`config.mk`:
```
export PLATFORM = asap7
export DESIGN_NAME = ex_mem_stage_reg
export DESIGN_NICKNAME = d
export VERILOG_FILES = /design/src/rtl/ex_mem_stage_reg.sv
export SDC_FILE = /design/constraint.sdc
export NUM_CORES = 1
export LEC_CHECK = 0
export BUFFER_PORTS_ARGS = -buffer_cell BUFx2_ASAP7_75t_R
export CORE_MARGIN = 1
export CORE_UTILIZATION = 60
export CORNER = BC
export DETAILED_ROUTE_END_ITERATION = 7
export PLACE_DENSITY = 0.86
export SETUP_SLACK_MARGIN = 2.0
export SYNTH_ARGS = -nofsm -noshare
export SYNTH_HDL_FRONTEND = slang
export SYNTH_SLANG_ARGS = --single-unit
```
`constraint.sdc`:
```
# times in ps, capacitances in fF
create_clock -name clk -period 459 [get_ports clk]
set_clock_uncertainty 20 [all_clocks]
set_input_delay 45.9 -clock clk [delete_from_list [all_inputs] [get_ports clk]]
set_output_delay 45.9 -clock clk [all_outputs]
set_load 0.5 [all_outputs]
```
`src/rtl/ex_mem_stage_reg.sv`:
```
// EX/MEM pipeline register with a valid/ready handshake and a one-entry skid buffer.
// Supports a synchronous flush, bubble-gated control outputs and a saturating stall counter.
module ex_mem_stage_reg #(
  parameter int DATA_W      = 32,
  parameter int REG_ADDR_W  = 5,
  parameter int STALL_CNT_W = 16
) (
  input  logic                   clk,
  input  logic                   rst_n,
  input  logic                   flush,
  input  logic                   in_valid,
  output logic                   in_ready,
  input  logic                   RegWrite,
  input  logic                   Branch,
  input  logic                   MemWrite,
  input  logic                   MemRead,
  input  logic                   MemToReg,
  input  logic                   Zero,
  input  logic [DATA_W-1:0]      ALUResult,
  input  logic [DATA_W-1:0]      WriteMemData,
  input  logic [DATA_W-1:0]      pc_plus_4,
  input  logic [REG_ADDR_W-1:0]  WriteReg,
  output logic                   out_valid,
  input  logic                   out_ready,
  output logic                   RegWrite_out,
  output logic                   Branch_out,
  output logic                   MemWrite_out,
  output logic                   MemRead_out,
  output logic                   MemToReg_out,
  output logic                   Zero_out,
  output logic                   PCSrc_out,
  output logic [DATA_W-1:0]      ALUResult_out,
  output logic [DATA_W-1:0]      WriteMemData_out,
  output logic [DATA_W-1:0]      pc_plus_4_out,
  output logic [REG_ADDR_W-1:0]  WriteReg_out,
  output logic [STALL_CNT_W-1:0] stall_cycles
);

  typedef struct packed {
    logic                  reg_write;
    logic                  branch;
    logic                  mem_write;
    logic                  mem_read;
    logic                  mem_to_reg;
    logic                  zero;
    logic [DATA_W-1:0]     alu_result;
    logic [DATA_W-1:0]     write_mem_data;
    logic [DATA_W-1:0]     pc_plus_4;
    logic [REG_ADDR_W-1:0] write_reg;
  } beat_t;

  beat_t                  in_beat;
  beat_t                  main_q, main_d;
  beat_t                  skid_q, skid_d;
  logic                   main_valid_q, main_valid_d;
  logic                   skid_valid_q, skid_valid_d;
  logic [STALL_CNT_W-1:0] stall_q, stall_d;
  logic                   accept;
  logic                   pop;

  assign in_beat = {RegWrite, Branch, MemWrite, MemRead, MemToReg, Zero,
                    ALUResult, WriteMemData, pc_plus_4, WriteReg};

  // in_ready comes straight from the skid flop, so out_ready never reaches it combinationally.
  assign in_ready = !skid_valid_q;
  assign accept   = in_valid && in_ready;
  assign pop      = main_valid_q && out_ready;

  always_comb begin
    main_d       = main_q;
    skid_d       = skid_q;
    main_valid_d = main_valid_q;
    skid_valid_d = skid_valid_q;
    stall_d      = stall_q;

    if (main_valid_q && !out_ready && (stall_q != {STALL_CNT_W{1'b1}})) begin
      stall_d = stall_q + STALL_CNT_W'(1);
    end

    if (flush) begin
      main_valid_d = 1'b0;
      skid_valid_d = 1'b0;
    end else if (!main_valid_q) begin
      if (accept) begin
        main_d       = in_beat;
        main_valid_d = 1'b1;
      end
    end else if (!skid_valid_q) begin
      if (pop && accept) begin
        main_d = in_beat;
      end else if (pop) begin
        main_valid_d = 1'b0;
      end else if (accept) begin
        skid_d       = in_beat;
        skid_valid_d = 1'b1;
      end
    end else if (pop) begin
      main_d       = skid_q;
      skid_valid_d = 1'b0;
    end
  end

  always_ff @(posedge clk or negedge rst_n) begin
    if (!rst_n) begin
      main_q       <= '0;
      skid_q       <= '0;
      main_valid_q <= 1'b0;
      skid_valid_q <= 1'b0;
      stall_q      <= '0;
    end else begin
      main_q       <= main_d;
      skid_q       <= skid_d;
      main_valid_q <= main_valid_d;
      skid_valid_q <= skid_valid_d;
      stall_q      <= stall_d;
    end
  end

  // Side-effecting controls are masked so a bubble can never write or redirect.
  assign out_valid        = main_valid_q;
  assign RegWrite_out     = main_valid_q && main_q.reg_write;
  assign Branch_out       = main_valid_q && main_q.branch;
  assign MemWrite_out     = main_valid_q && main_q.mem_write;
  assign MemRead_out      = main_valid_q && main_q.mem_read;
  assign PCSrc_out        = main_valid_q && main_q.branch && main_q.zero;
  assign MemToReg_out     = main_q.mem_to_reg;
  assign Zero_out         = main_q.zero;
  assign ALUResult_out    = main_q.alu_result;
  assign WriteMemData_out = main_q.write_mem_data;
  assign pc_plus_4_out    = main_q.pc_plus_4;
  assign WriteReg_out     = main_q.write_reg;
  assign stall_cycles     = stall_q;

endmodule

```
**Word-level counts from Yosys, hierarchy flattened**

Index checks and enable logic that the tools add are counted.
W data, S select, Z words.

- Register bits after elaboration: 232
- Output and inout bits: 126

- Add/sub/neg operators: 1
- Eq/ne operators: 3
- Muxes and demuxes: 16
- Bitwise gates (word level): 4
- Reduce and logical (&&, ||, !) cells: 16

Operators by type and width:

| operator | count |
|---|---|
| $mux W107 | 5 |
| $add A16 B1 Y16 const B | 1 |
| $ne A16 B16 Y1 const B | 1 |
| $mux W1 | 11 |
| $logic_and A1 B1 Y1 | 10 |
| $reduce_and A6 Y1 | 1 |
| $not A1 Y1 | 4 |
| $reduce_and A4 Y1 | 1 |
| $reduce_bool A2 Y1 | 2 |
| $ne A3 B1 Y1 const B | 1 |
| $ne A3 B2 Y1 const B | 1 |
| $logic_not A1 Y1 | 2 |

**Logic depth before layout (Yosys ltp)**

Gate-level depths: netlist of run 1.

- Depth in word-level cells: 8
- Gate-level depth with buffers: 8
- Depth with buffers taken out: 5

**Least setup slack after synthesis of run 1**

No wires, ideal clock.

- Kind: register to register
- From: reg skid_valid_q
- To: reg main_q (netlist bit WriteMemData_out[0])
- Setup time: 15.0 ps
- Arrival time: 184.4 ps
- Data required time: 424.0 ps
- Setup slack: 239.6 ps
- Cell stages (with the launch flop): 9
- Path through: DFFASRHQNx1 > OR2x2 > BUFx6f > AND2x4 > OR3x1 > BUFx3 > BUFx6f > BUFx6f > AOI21x1

- Word-level cells in the longest chain between the ends: 5
- Elaborated cells between the ends (all ways): 9

RTL lines:

| what | line | RTL |
|---|---|---|
| start: declaration | 56 | `logic skid_valid_q, skid_valid_d;` |
| start signal: assignment | 114 | `skid_valid_q <= skid_valid_d;` |
| $logic_not A1 Y1 | - |  |
| $logic_and A1 B1 Y1 | 66 | `assign accept = in_valid && in_ready;` |
| $logic_and A1 B1 Y1 | 89 | `if (pop && accept) begin` |
| $ne A3 B1 Y1 (no line) | - |  |
| $reduce_and A4 Y1 (no line) | - |  |
| end signal: assignment | 111 | `main_q <= main_d;` |
| end: declaration | 53 | `beat_t main_q, main_d;` |

Parallel ways exist; a longest one is shown, timed or not.
A chain may end at the register's enable or synchronous reset.

**Worst setup path after layout of run 1**

- From: reg main_valid_q, in the netlist out_valid
- To: reg main_q (netlist bit WriteMemData_out[1])

- Word-level cells in the longest chain between the ends: 4
- Elaborated cells between the ends (all ways): 7

RTL lines:

| what | line | RTL |
|---|---|---|
| start: declaration | 55 | `logic main_valid_q, main_valid_d;` |
| start signal: assignment | 113 | `main_valid_q <= main_valid_d;` |
| $logic_and A1 B1 Y1 | 67 | `assign pop = main_valid_q && out_ready;` |
| $logic_and A1 B1 Y1 | 89 |  |
| $ne A3 B1 Y1 (no line) | - |  |
| $reduce_and A4 Y1 (no line) | - |  |

Parallel ways exist; a longest one is shown, timed or not.

==> results.json, run 1 <==
{
  "seq_area_frac_synth": 0.526,
  "arrival_ps": 411,
  "yosysUniqueCellTypes": 22,
  "cts_setup_buffers": 0,
  "start_kind": "flop",
  "groute.usage.overall": 0.132,
  "cp_max_fo": 81,
  "vias": 13130,
  "grt_pass1_vias": 12578,
  "hp-class": "input port to flop",
  "path_buf_inv": 2,
  "cp_slowest_cell": "DFFASRHQNx1",
  "cts_tree": "done",
  "path_cells": "OR2x4 > BUFx6f > BUFx16f > OA211x2 > AOI21x1",
  "syn_inst": 1129,
  "die_area_um2": 349,
  "synth-seq-cells": 232,
  "drtIter0Drc": 342,
  "cpLargestDelayFamily": "flip-flops",
  "syn_area_um2": 167,
  "finalPower_w": 0.00243,
  "powerDensity_nw_per_um2": 11200,
  "grt_max_degree": 139,
  "critical_path_required_ps": 494,
  "insertion_delay_ps": 72,
  "crit_path_max_incr_delay_ps": 74,
  "ir_drop_mv": 6.93,
  "regArea_um2": 87.9,
  "clk_transition_reported_paths_ps": 13,
  "cts_resized": 0,
  "holdBufCountCts": 324,
  "post-route-util": 0.794,
  "drv_slew": 48,
  "rsz0062_at_grt": "false",
  "tns_ps": 0,
  "cts.sinks": 232,
  "root_buffer": "BUFx4",
  "status": "complete, but fails checks",
  "overflow": 0,
  "finalWirelength_um": 3890,
  "drc": 0,
  "io_pins": 238,
  "cts_made_buffers": 26,
  "design_area_um2": 218,
  "ant_nets": 0,
  "nNetsFinal": 1920,
  "slew_headroom": -0.184,
  "yosys_warnings": 1,
  "wl_per_cell_um": 2.00,
  "n_fill_cell": 1048,
  "finalHoldViolations": 0,
  "drive_gt1_frac": 0.421,
  "syn_avg_cell_area_um2": 0.148,
  "cap_violations": 0,
  "timing.fmax_mhz": 2660,
  "critical_path_class": "flop to flop",
  "dr.pass1.iters": 4,
  "antenna_cells": 0,
  "dpl-instance-area_um2": 187,
  "die_h_um": 18.7,
  "hpwl_um": 2260,
  "multi_input_area_um2": 60.0,
  "core-area_um2": 274,
  "cp-end-kind": "flop",
  "port_buffers": 237,
  "h-tree-depth": 1,
  "clockBufferDepth": 3,
  "die_x_um": 18.7,
  "worst_pin_slew_ps": 379,
  "grt_pass1_wl_um": 6100,
  "start_util": 0.610,
  "final.min_clock_period_ps": 376,
  "setup_viol": 0,
  "rows": 61,
  "via_per_inst": 6.75,
  "area_delta_synth_final_pct": 30.1,
  "p_leak_nw": 105,
  "period_share": 0.818,
  "gp_congestion": 0.545,
  "violations": "max-slew violations"
}
## worst reg2reg max path: stages, from the launching register on
cell and delay [ps]:
DFFASRHQNx1 74, OR2x4 48, BUFx6f 34, BUFx16f 65
OA211x2 108, AOI21x1 11
## layer usage
metal / up-vias / global-route usage / routed length, um
M7: - / 0 / 0
M6: 0 / 0 / 0
M5: 0 / 0.0372 / 177
M4: 181 / 0.0372 / 523
M3: 1144 / 0.295 / 2050
M2: 7103 / 0.277 / 1140
M1: 4702 / - / -
## power by group
part	switching (W)	total (W)	internal, W
Clock	0.000263	0.000593	0.000331
Combinational	0.000289	0.000710	0.000421
Sequential	0.000167	0.00113	0.000960
## stage by stage
stage | cells | hold WS (ps) | setup WS (ps)
floorplan | 1360 | 9.00 | 240
global placement | 1567 | 19.3 | 133
detailed placement | 1567 | 19.4 | 128
CTS | 1934 | -21.7 | 124
global route | 1945 | 0.381 | 97.4
finish | 1945 | 2.47 | 83.4
## sequential cells by signal, summed over array words and instances, names as in the netlist
| register | count |
|---|---|
| main_q | 4 |
| pc_plus_4_out | 32 |
| WriteMemData_out | 32 |
| skid_q | 107 |
| skid_valid_q | 1 |
| WriteReg_out | 5 |
| out_valid | 1 |
| ALUResult_out | 32 |
| stall_cycles | 16 |
| MemToReg_out | 1 |
| Zero_out | 1 |
## area by class of cell
cell class,instances,share of cell area
Sequential cell,232,0.404
Clock buffer,43,0.0284
Tie cell,232,0.0467
Tap cell,122,0.0164
Timing Repair Buffer,593,0.203
Multi-Input combinational cell,598,0.276
Inverter,125,0.0251
## synth_stat cells, drive strengths merged
master     instances  area, um^2
NOR3               1       0.292
OA211            108        12.6
AOI21            109        12.7
XNOR2              9        1.44
AND4               2       0.204
OR4                7       0.714
AO21             112        9.80
NOR2             115        10.1
OR3                9       0.787
NAND2            108        9.45
BUF              173        13.7
DFFASRHQN        232        87.9
OR5                2       0.233
TIEHI              1      0.0437
AND2               6       0.583
INV              125        5.47
OR2                5       0.437
OAI21              5       0.583
## cell usage in the layout, fill, tap and decap left out
master	netlist	routed
AND4x1	2	1
OA211x2	108	108
NOR2x1	114	114
OR5x1	2	2
BUFx4	0	4
DFFASRHQNx1	232	232
OR2x2	5	4
AND4x2	0	1
BUFx3	13	15
INVx1	125	125
NOR3x2	1	1
BUFx16f	0	1
OR2x4	0	1
OR3x4	0	1
BUFx2	147	581
XNOR2x2	9	9
AND2x4	1	1
OR4x1	7	7
OAI21x1	5	5
BUFx6f	13	6
NAND2x1	108	108
BUFx8	0	29
NOR2x2	1	1
AND2x2	5	5
AO21x1	112	112
OR3x1	9	8
TIEHIx1	1	232
AOI21x1	109	109
## worst paths after layout
| check | depth (start not counted) | slack, ps | start | endpoint |
|---|---|---|---|---|
| max reg2reg | 5 | 83 | out_valid | WriteMemData_out[1] |
| min | 5 | 2 | ALUResult[1] | skid_q[70] |
| min in group asynchronous | 4 | 5 | rst_n | ALUResult_out[17] |
| max in group asynchronous | 5 | 234 | rst_n | pc_plus_4_out[13] |
| min reg2reg | 1 | 19 | pc_plus_4_out[24] | pc_plus_4_out[24] |
| max | 5 | 83 | out_valid | WriteMemData_out[1] |
## kinds of logic (layout without fill, tap and decap cells)
kind of cell    after synthesis  count (layout)  synth area share
compound gates              334             334             0.214
buf+inv                     298             761             0.115
simple gates                255             255             0.137
flops                       232             232             0.526
xor+xnor                      9               9           0.00863
other cells                   1             232          0.000262
(Power assumes the default switching activity.)
==> inputs of run 2 (changes only) <==
--- a/config.mk
+++ b/config.mk
@@ -5,12 +5,13 @@
 export SDC_FILE = /design/constraint.sdc
 export NUM_CORES = 1
 export LEC_CHECK = 0
+export ABC_AREA = 1
 export BUFFER_PORTS_ARGS = -buffer_cell BUFx2_ASAP7_75t_R
 export CORE_MARGIN = 1
-export CORE_UTILIZATION = 60
+export CORE_UTILIZATION = 57
 export CORNER = BC
 export DETAILED_ROUTE_END_ITERATION = 7
-export PLACE_DENSITY = 0.86
+export PLACE_DENSITY = 0.82
 export SETUP_SLACK_MARGIN = 2.0
 export SYNTH_ARGS = -nofsm -noshare
 export SYNTH_HDL_FRONTEND = slang
==> constraint.sdc (replaced) <==
# times in ps, capacitances in fF
create_clock -name clk -period 380 [get_ports clk]
set_clock_uncertainty 20 [all_clocks]
set_input_delay 38 -clock clk [delete_from_list [all_inputs] [get_ports clk]]
set_output_delay 38 -clock clk [all_outputs]
set_load 0.5 [all_outputs]
==> run 2 against run 1 <==
The run now ends clean; design area up 9.1%; maximum frequency up 18%; clock-buffer cell count grew 5; utilization decreased by 2.6 points; die area increased by 11%; critical path type unchanged; largest cell class unchanged.
==> results.json, run 2 <==
{
  "io_pins": 238,
  "port_buffers": 237,
  "clk_transition_reported_paths_ps": 13,
  "cts_resized": 0,
  "ant_nets": 0,
  "synthArstFlopShare": 1.00,
  "cap_violations": 0,
  "finalHoldViolations": 0,
  "gp_congestion": 0.568,
  "dr.pass1.iters": 4,
  "drc": 0,
  "synth.most_common_cell": "NOR2x1",
  "drv_slew": 0,
  "overflow": 0,
  "synth_compound_area_frac": 0.179,
  "area_delta_synth_final_pct": 33.2,
  "cts_made_buffers": 27,
  "clockBufferDepth": 3,
  "die_x_um": 19.7,
  "worst_pin_slew_ps": 214,
  "final.min_clock_period_ps": 317,
  "finalWirelength_um": 4420,
  "root_buffer": "BUFx4",
  "synth-simple-area-share": 0.201,
  "powerDensity_nw_per_um2": 12600,
  "slew_headroom": 0.330,
  "ir_drop_mv": 4.04,
  "setup_ws_ps": 62.5,
  "start_util": 0.576,
  "design_area_um2": 237,
  "synth-seq-cells": 232,
  "drtIter0Drc": 327,
  "grt_pass1_wl_um": 6410,
  "status": "completed",
  "synth_comb_area_leader": "simple AND/OR/NAND/NOR gates",
  "h-tree-depth": 1,
  "synth_top_area_share": 0.494,
  "grt_max_degree": 60,
  "cp-end-kind": "flop",
  "yosys_warnings": 1,
  "pre_cts_ws_ps": 92.0,
  "synth_fa_ha_area_frac": 0,
  "nNetsFinal": 2196,
  "cp_max_fo": 26,
  "critical_path_class": "flop to flop",
  "cts.sinks": 232,
  "synthTopCellsByCount": "NOR2x1, DFFASRHQNx1, AO21x1",
  "yosysUniqueCellTypes": 24,
  "vias": 14314,
  "dpl-instance-area_um2": 198,
  "n_fill_cell": 1245,
  "die_h_um": 19.7,
  "critical_path_required_ps": 417,
  "syn_area_um2": 178,
  "via_per_inst": 6.41,
  "rows": 65,
  "rsz0062_at_grt": "false",
  "insertion_delay_ps": 72,
  "die_area_um2": 387,
  "layout_commonest_cell": "BUFx2",
  "synth_top_cell_by_area": "DFFASRHQNx1",
  "synth-xor-area-share": 0.00720,
  "largest-register": "skid_q",
  "largest_reg_flops": 107,
  "cts_tree": "done",
  "finalPower_w": 0.00300,
  "timing.fmax_mhz": 3150,
  "wl_per_cell_um": 1.98,
  "ys.flop_type": "DFFASRHQNx1",
  "start_kind": "flop",
  "tns_ps": 0,
  "arrival_ps": 355,
  "final_cell_mix": "BUFx2, NOR2x1, DFFASRHQNx1, TIEHIx1, AO21x1",
  "hp-class": "input port to asynchronous set/reset pin",
  "post-route-util": 0.768,
  "syn_inst": 1284,
  "syn_avg_cell_area_um2": 0.139,
  "grt_pass1_vias": 13268,
  "groute.usage.overall": 0.124,
  "ys_top_cells_by_area": "DFFASRHQNx1, NOR2x1, AO21x1",
  "core-area_um2": 309,
  "period_share": 0.835,
  "p_leak_nw": 116,
  "hpwl_um": 2430,
  "drive_gt1_frac": 0.426,
  "setup_viol": 0,
  "antenna_cells": 0,
  "seq_area_frac_synth": 0.494
}
run 2: cell count changes after synthesis, sizes merged, moves of 8 or more:
cell | previous run | this run
AO21 | 112 | 210
AOI21 | 109 | 14
NAND2 | 108 | 138
NOR2 | 115 | 242
OA21 | 0 | 111
OA211 | 108 | 0
OR3 | 9 | 0
XNOR2 | 9 | 0
XOR2 | 0 | 8
run 2: critical path, cell delays in order (launching register included):
cell and delay [ps]:
DFFASRHQNx1 75, INVx4 16, NAND2x2 14, OR4x2 67, BUFx3 45, NAND2x1 18
OA21x2 18, BUFx2 13
run 2: power breakdown:
group	switching (W)	internal (W)	total [W]	leakage, nW
Clock	0.000333	0.000464	0.000797	5.96
Sequential	0.000150	0.00110	0.00125	27.7
Combinational	0.000403	0.000546	0.000949	82.7
Total	0.000886	0.00211	0.00300	116
run 2: cell type report:
class | instances | area (um^2) | area share
flip-flops and latches | 232 | 87.9 | 0.371
multi-input cells | 747 | 69.1 | 0.291
repair buffers | 714 | 53.5 | 0.225
tie cells | 232 | 10.1 | 0.0428
clock buffers | 48 | 7.12 | 0.0300
inverters | 130 | 5.73 | 0.0241
well taps | 130 | 3.79 | 0.0160
run 2: cell families after synthesis:
logic type | count (synthesis)
DFF | 232
other | 1
buffers and inverters | 304
AOI/OAI and AO/OA | 340
xor gates and xnor gates | 8
and+or+nand+nor | 399
run 2: path summary, 6_finish.rpt:
path	depth (start not counted)	endpoint	startpoint	slack [ps]
max	7	skid_q[30]	out_valid	63
max in group asynchronous	5	skid_q[43]	rst_n	215
min reg2reg	1	stall_cycles[7]	stall_cycles[7]	27
min	4	skid_q[85]	rst_n	7
max reg2reg	7	skid_q[30]	out_valid	63
min in group clk	6	skid_q[86]	ALUResult[17]	8
run 2: layer usage:
metal  up-vias  GRT usage  wire, um
M7           -          0         0
M6           0          0         0
M5           0     0.0303       192
M4         206     0.0291       477
M3        1117      0.279      2430
M2        7705      0.266      1320
M1        5286          -         -
run 2: what timing repair did:
action                    4_1_cts  5_1_grt
setup buffers                   0        0
hold buffers                  359       84
hold endpoints to repair      308       92
run 2: metrics by stage:
step           std cells  hold slack [ps]
2_1_floorplan       1515             1.10
3_3_place_gp        1742             26.0
3_5_place_dp        1742             25.9
4_1_cts             2149            -17.7
5_1_grt             2233             4.00
6_report            2233             7.28
==> inputs of run 3 (changes only) <==
==> constraint.sdc (replaced) <==
# times in ps, capacitances in fF
create_clock -name clk -period 300 [get_ports clk]
set_clock_uncertainty 20 [all_clocks]
set_input_delay 30 -clock clk [delete_from_list [all_inputs] [get_ports clk]]
set_output_delay 30 -clock clk [all_outputs]
set_load 0.5 [all_outputs]
==> run 3 against run 2 <==
Via count is 5.5% higher; maximum frequency grew 12%; critical path depth stayed put; flip-flop and latch count did not move; utilization up 2.7 points; die area is the same; combinational power up 31%; register-to-register slack got worse by 45 ps; non-clock buffer count is 104 higher; critical path type unchanged; critical endpoint is now skid_q[11].
==> results.json, run 3 (synthesis gave the netlist of run 2 again) <==
{
  "p_int_w": 0.00277,
  "rows": 65,
  "cts_made_buffers": 27,
  "powerDensity_nw_per_um2": 16000,
  "antenna_cells": 0,
  "grt_max_degree": 52,
  "drive_gt1_frac": 0.453,
  "switchingPower_w": 0.00115,
  "status": "completed",
  "root_buffer": "BUFx4",
  "cts.sinks": 232,
  "placed_cells": 1747,
  "cts_setup_buffers": 0,
  "cp-end-kind": "flop",
  "largest-register": "skid_q",
  "die_x_um": 19.7,
  "clock_power_share": 0.280,
  "regArea_um2": 87.9,
  "finalPower_w": 0.00393,
  "crit_path_max_incr_delay_ps": 59,
  "p_seq_frac": 0.404,
  "area_delta_synth_final_pct": 37.9,
  "h-tree-depth": 1,
  "drc": 0,
  "critical_path_required_ps": 340,
  "dr.pass1.iters": 4,
  "cp_slowest_cell": "DFFASRHQNx1",
  "swShare": 0.294,
  "grt_pass1_wl_um": 6470,
  "arrival_ps": 323,
  "finalWirelength_um": 4760,
  "final_cell_mix": "BUFx2, NOR2x1, DFFASRHQNx1, TIEHIx1, AO21x1",
  "core-area_um2": 309,
  "multi_input_area_um2": 69.1,
  "via_per_inst": 6.46,
  "start_kind": "flop",
  "path_cells": "INVx4 > NAND2x2 > OR4x2 > BUFx6f > NAND2x1 > OA21x2 > BUFx2",
  "port_buffers": 237,
  "nNetsFinal": 2300,
  "drtIter0Drc": 304,
  "grt_pass1_vias": 13253,
  "combPwrFrac": 0.317,
  "largest_reg_flops": 107,
  "r2r_slack_ps": 17,
  "insertion_delay_ps": 73,
  "cap_violations": 0,
  "clk_transition_reported_paths_ps": 13,
  "tns_ps": 0,
  "ir_drop_mv": 4.53,
  "slew_headroom": 0.371,
  "cp_max_fo": 45,
  "gp_congestion": 0.563,
  "clockBufferDepth": 3,
  "timing.fmax_mhz": 3540,
  "p_leak_nw": 122,
  "die_area_um2": 387,
  "vias": 15100,
  "cts_tree": "done",
  "groute.usage.overall": 0.126,
  "post-route-util": 0.795,
  "critical_path_class": "flop to flop",
  "overflow": 0,
  "ant_nets": 0,
  "setup_viol": 0,
  "drv_slew": 0,
  "n_fill_cell": 1137,
  "final_cell_count_no_fill": 2338,
  "final.min_clock_period_ps": 283,
  "start_util": 0.576,
  "die_h_um": 19.7,
  "layout_commonest_cell": "BUFx2",
  "wl_per_cell_um": 2.04,
  "worst_pin_slew_ps": 201,
  "hpwl_um": 2400,
  "io_pins": 238,
  "finalHoldViolations": 0,
  "hp-class": "input port to flop",
  "rsz0062_at_grt": "false",
  "period_share": 0.943
}
-- run 3: changes by cell type in the layout (fill, tap and decap cells not counted), sizes merged --
cell | previous run | this run
INV | 130 | 131
BUF | 762 | 866
-- run 3: layout make-up --
class / instances / share of cell area
flip-flops and latches: 232 / 0.358
multi-input cells: 747 / 0.281
repair buffers: 818 / 0.248
tie cells: 232 / 0.0413
clock buffers: 48 / 0.0316
inverters: 130 / 0.0233
well taps: 130 / 0.0154
clock inverters: 1 / 0.000297
-- run 3: power groups by stage --
stage               Clock (W)  Combinational (W)  Sequential, W
finish                0.00110            0.00124        0.00159
global route          0.00113            0.00129        0.00160
CTS                   0.00109            0.00115        0.00157
detailed placement          0           0.000924        0.00159
global placement            0           0.000912        0.00159
floorplan                   0           0.000779        0.00157
-- run 3: per-stage QoR --
stage | cell area, um^2 | hold WS (ps) | worst slack [ps]
final | 246 | 3.53 | 17.2
after global placement | 198 | 25.2 | 55.8
after CTS | 232 | -25.2 | 40.1
after global routing | 246 | -0.264 | 26.8
after floorplan | 188 | -6.90 | 76.7
after detailed placement | 198 | 25.5 | 51.3
-- run 3: path summary, 6_finish.rpt --
kind / from / endpoint / depth (start not counted)
max in group asynchronous: rst_n / WriteMemData_out[5] / 6
min reg2reg: stall_cycles[7] / stall_cycles[7] / 1
min: Zero / skid_q[101] / 6
max reg2reg: out_valid / skid_q[11] / 7
max: out_valid / skid_q[11] / 7
min in group asynchronous: rst_n / stall_cycles[12] / 6
-- run 3: layer usage --
layer  wire length [um]  share of wire  global-route usage  up-vias
M1                    -              -                   -     5495
M2                 1370           0.29               0.267     8065
M3                 2610           0.55               0.282     1311
M4                  540           0.11              0.0284      227
M5                  234          0.049              0.0342        2
M6                    0              0                   0        0
M7                    0              0                   0        -
-- run 3: critical path: cells and delay by family (launching register included) --
kind | cells | cell delay, ps
flops | 1 | 59
compound gates | 1 | 18
buf+inv | 3 | 56
simple gates | 3 | 86
-- run 3: repair_timing --
item / CTS / global route
hold buffers: 361 / 181
gates resized for setup: 0 / 0
endpoints found under the hold margin: 280 / 202
setup endpoints to repair: 0 / 0
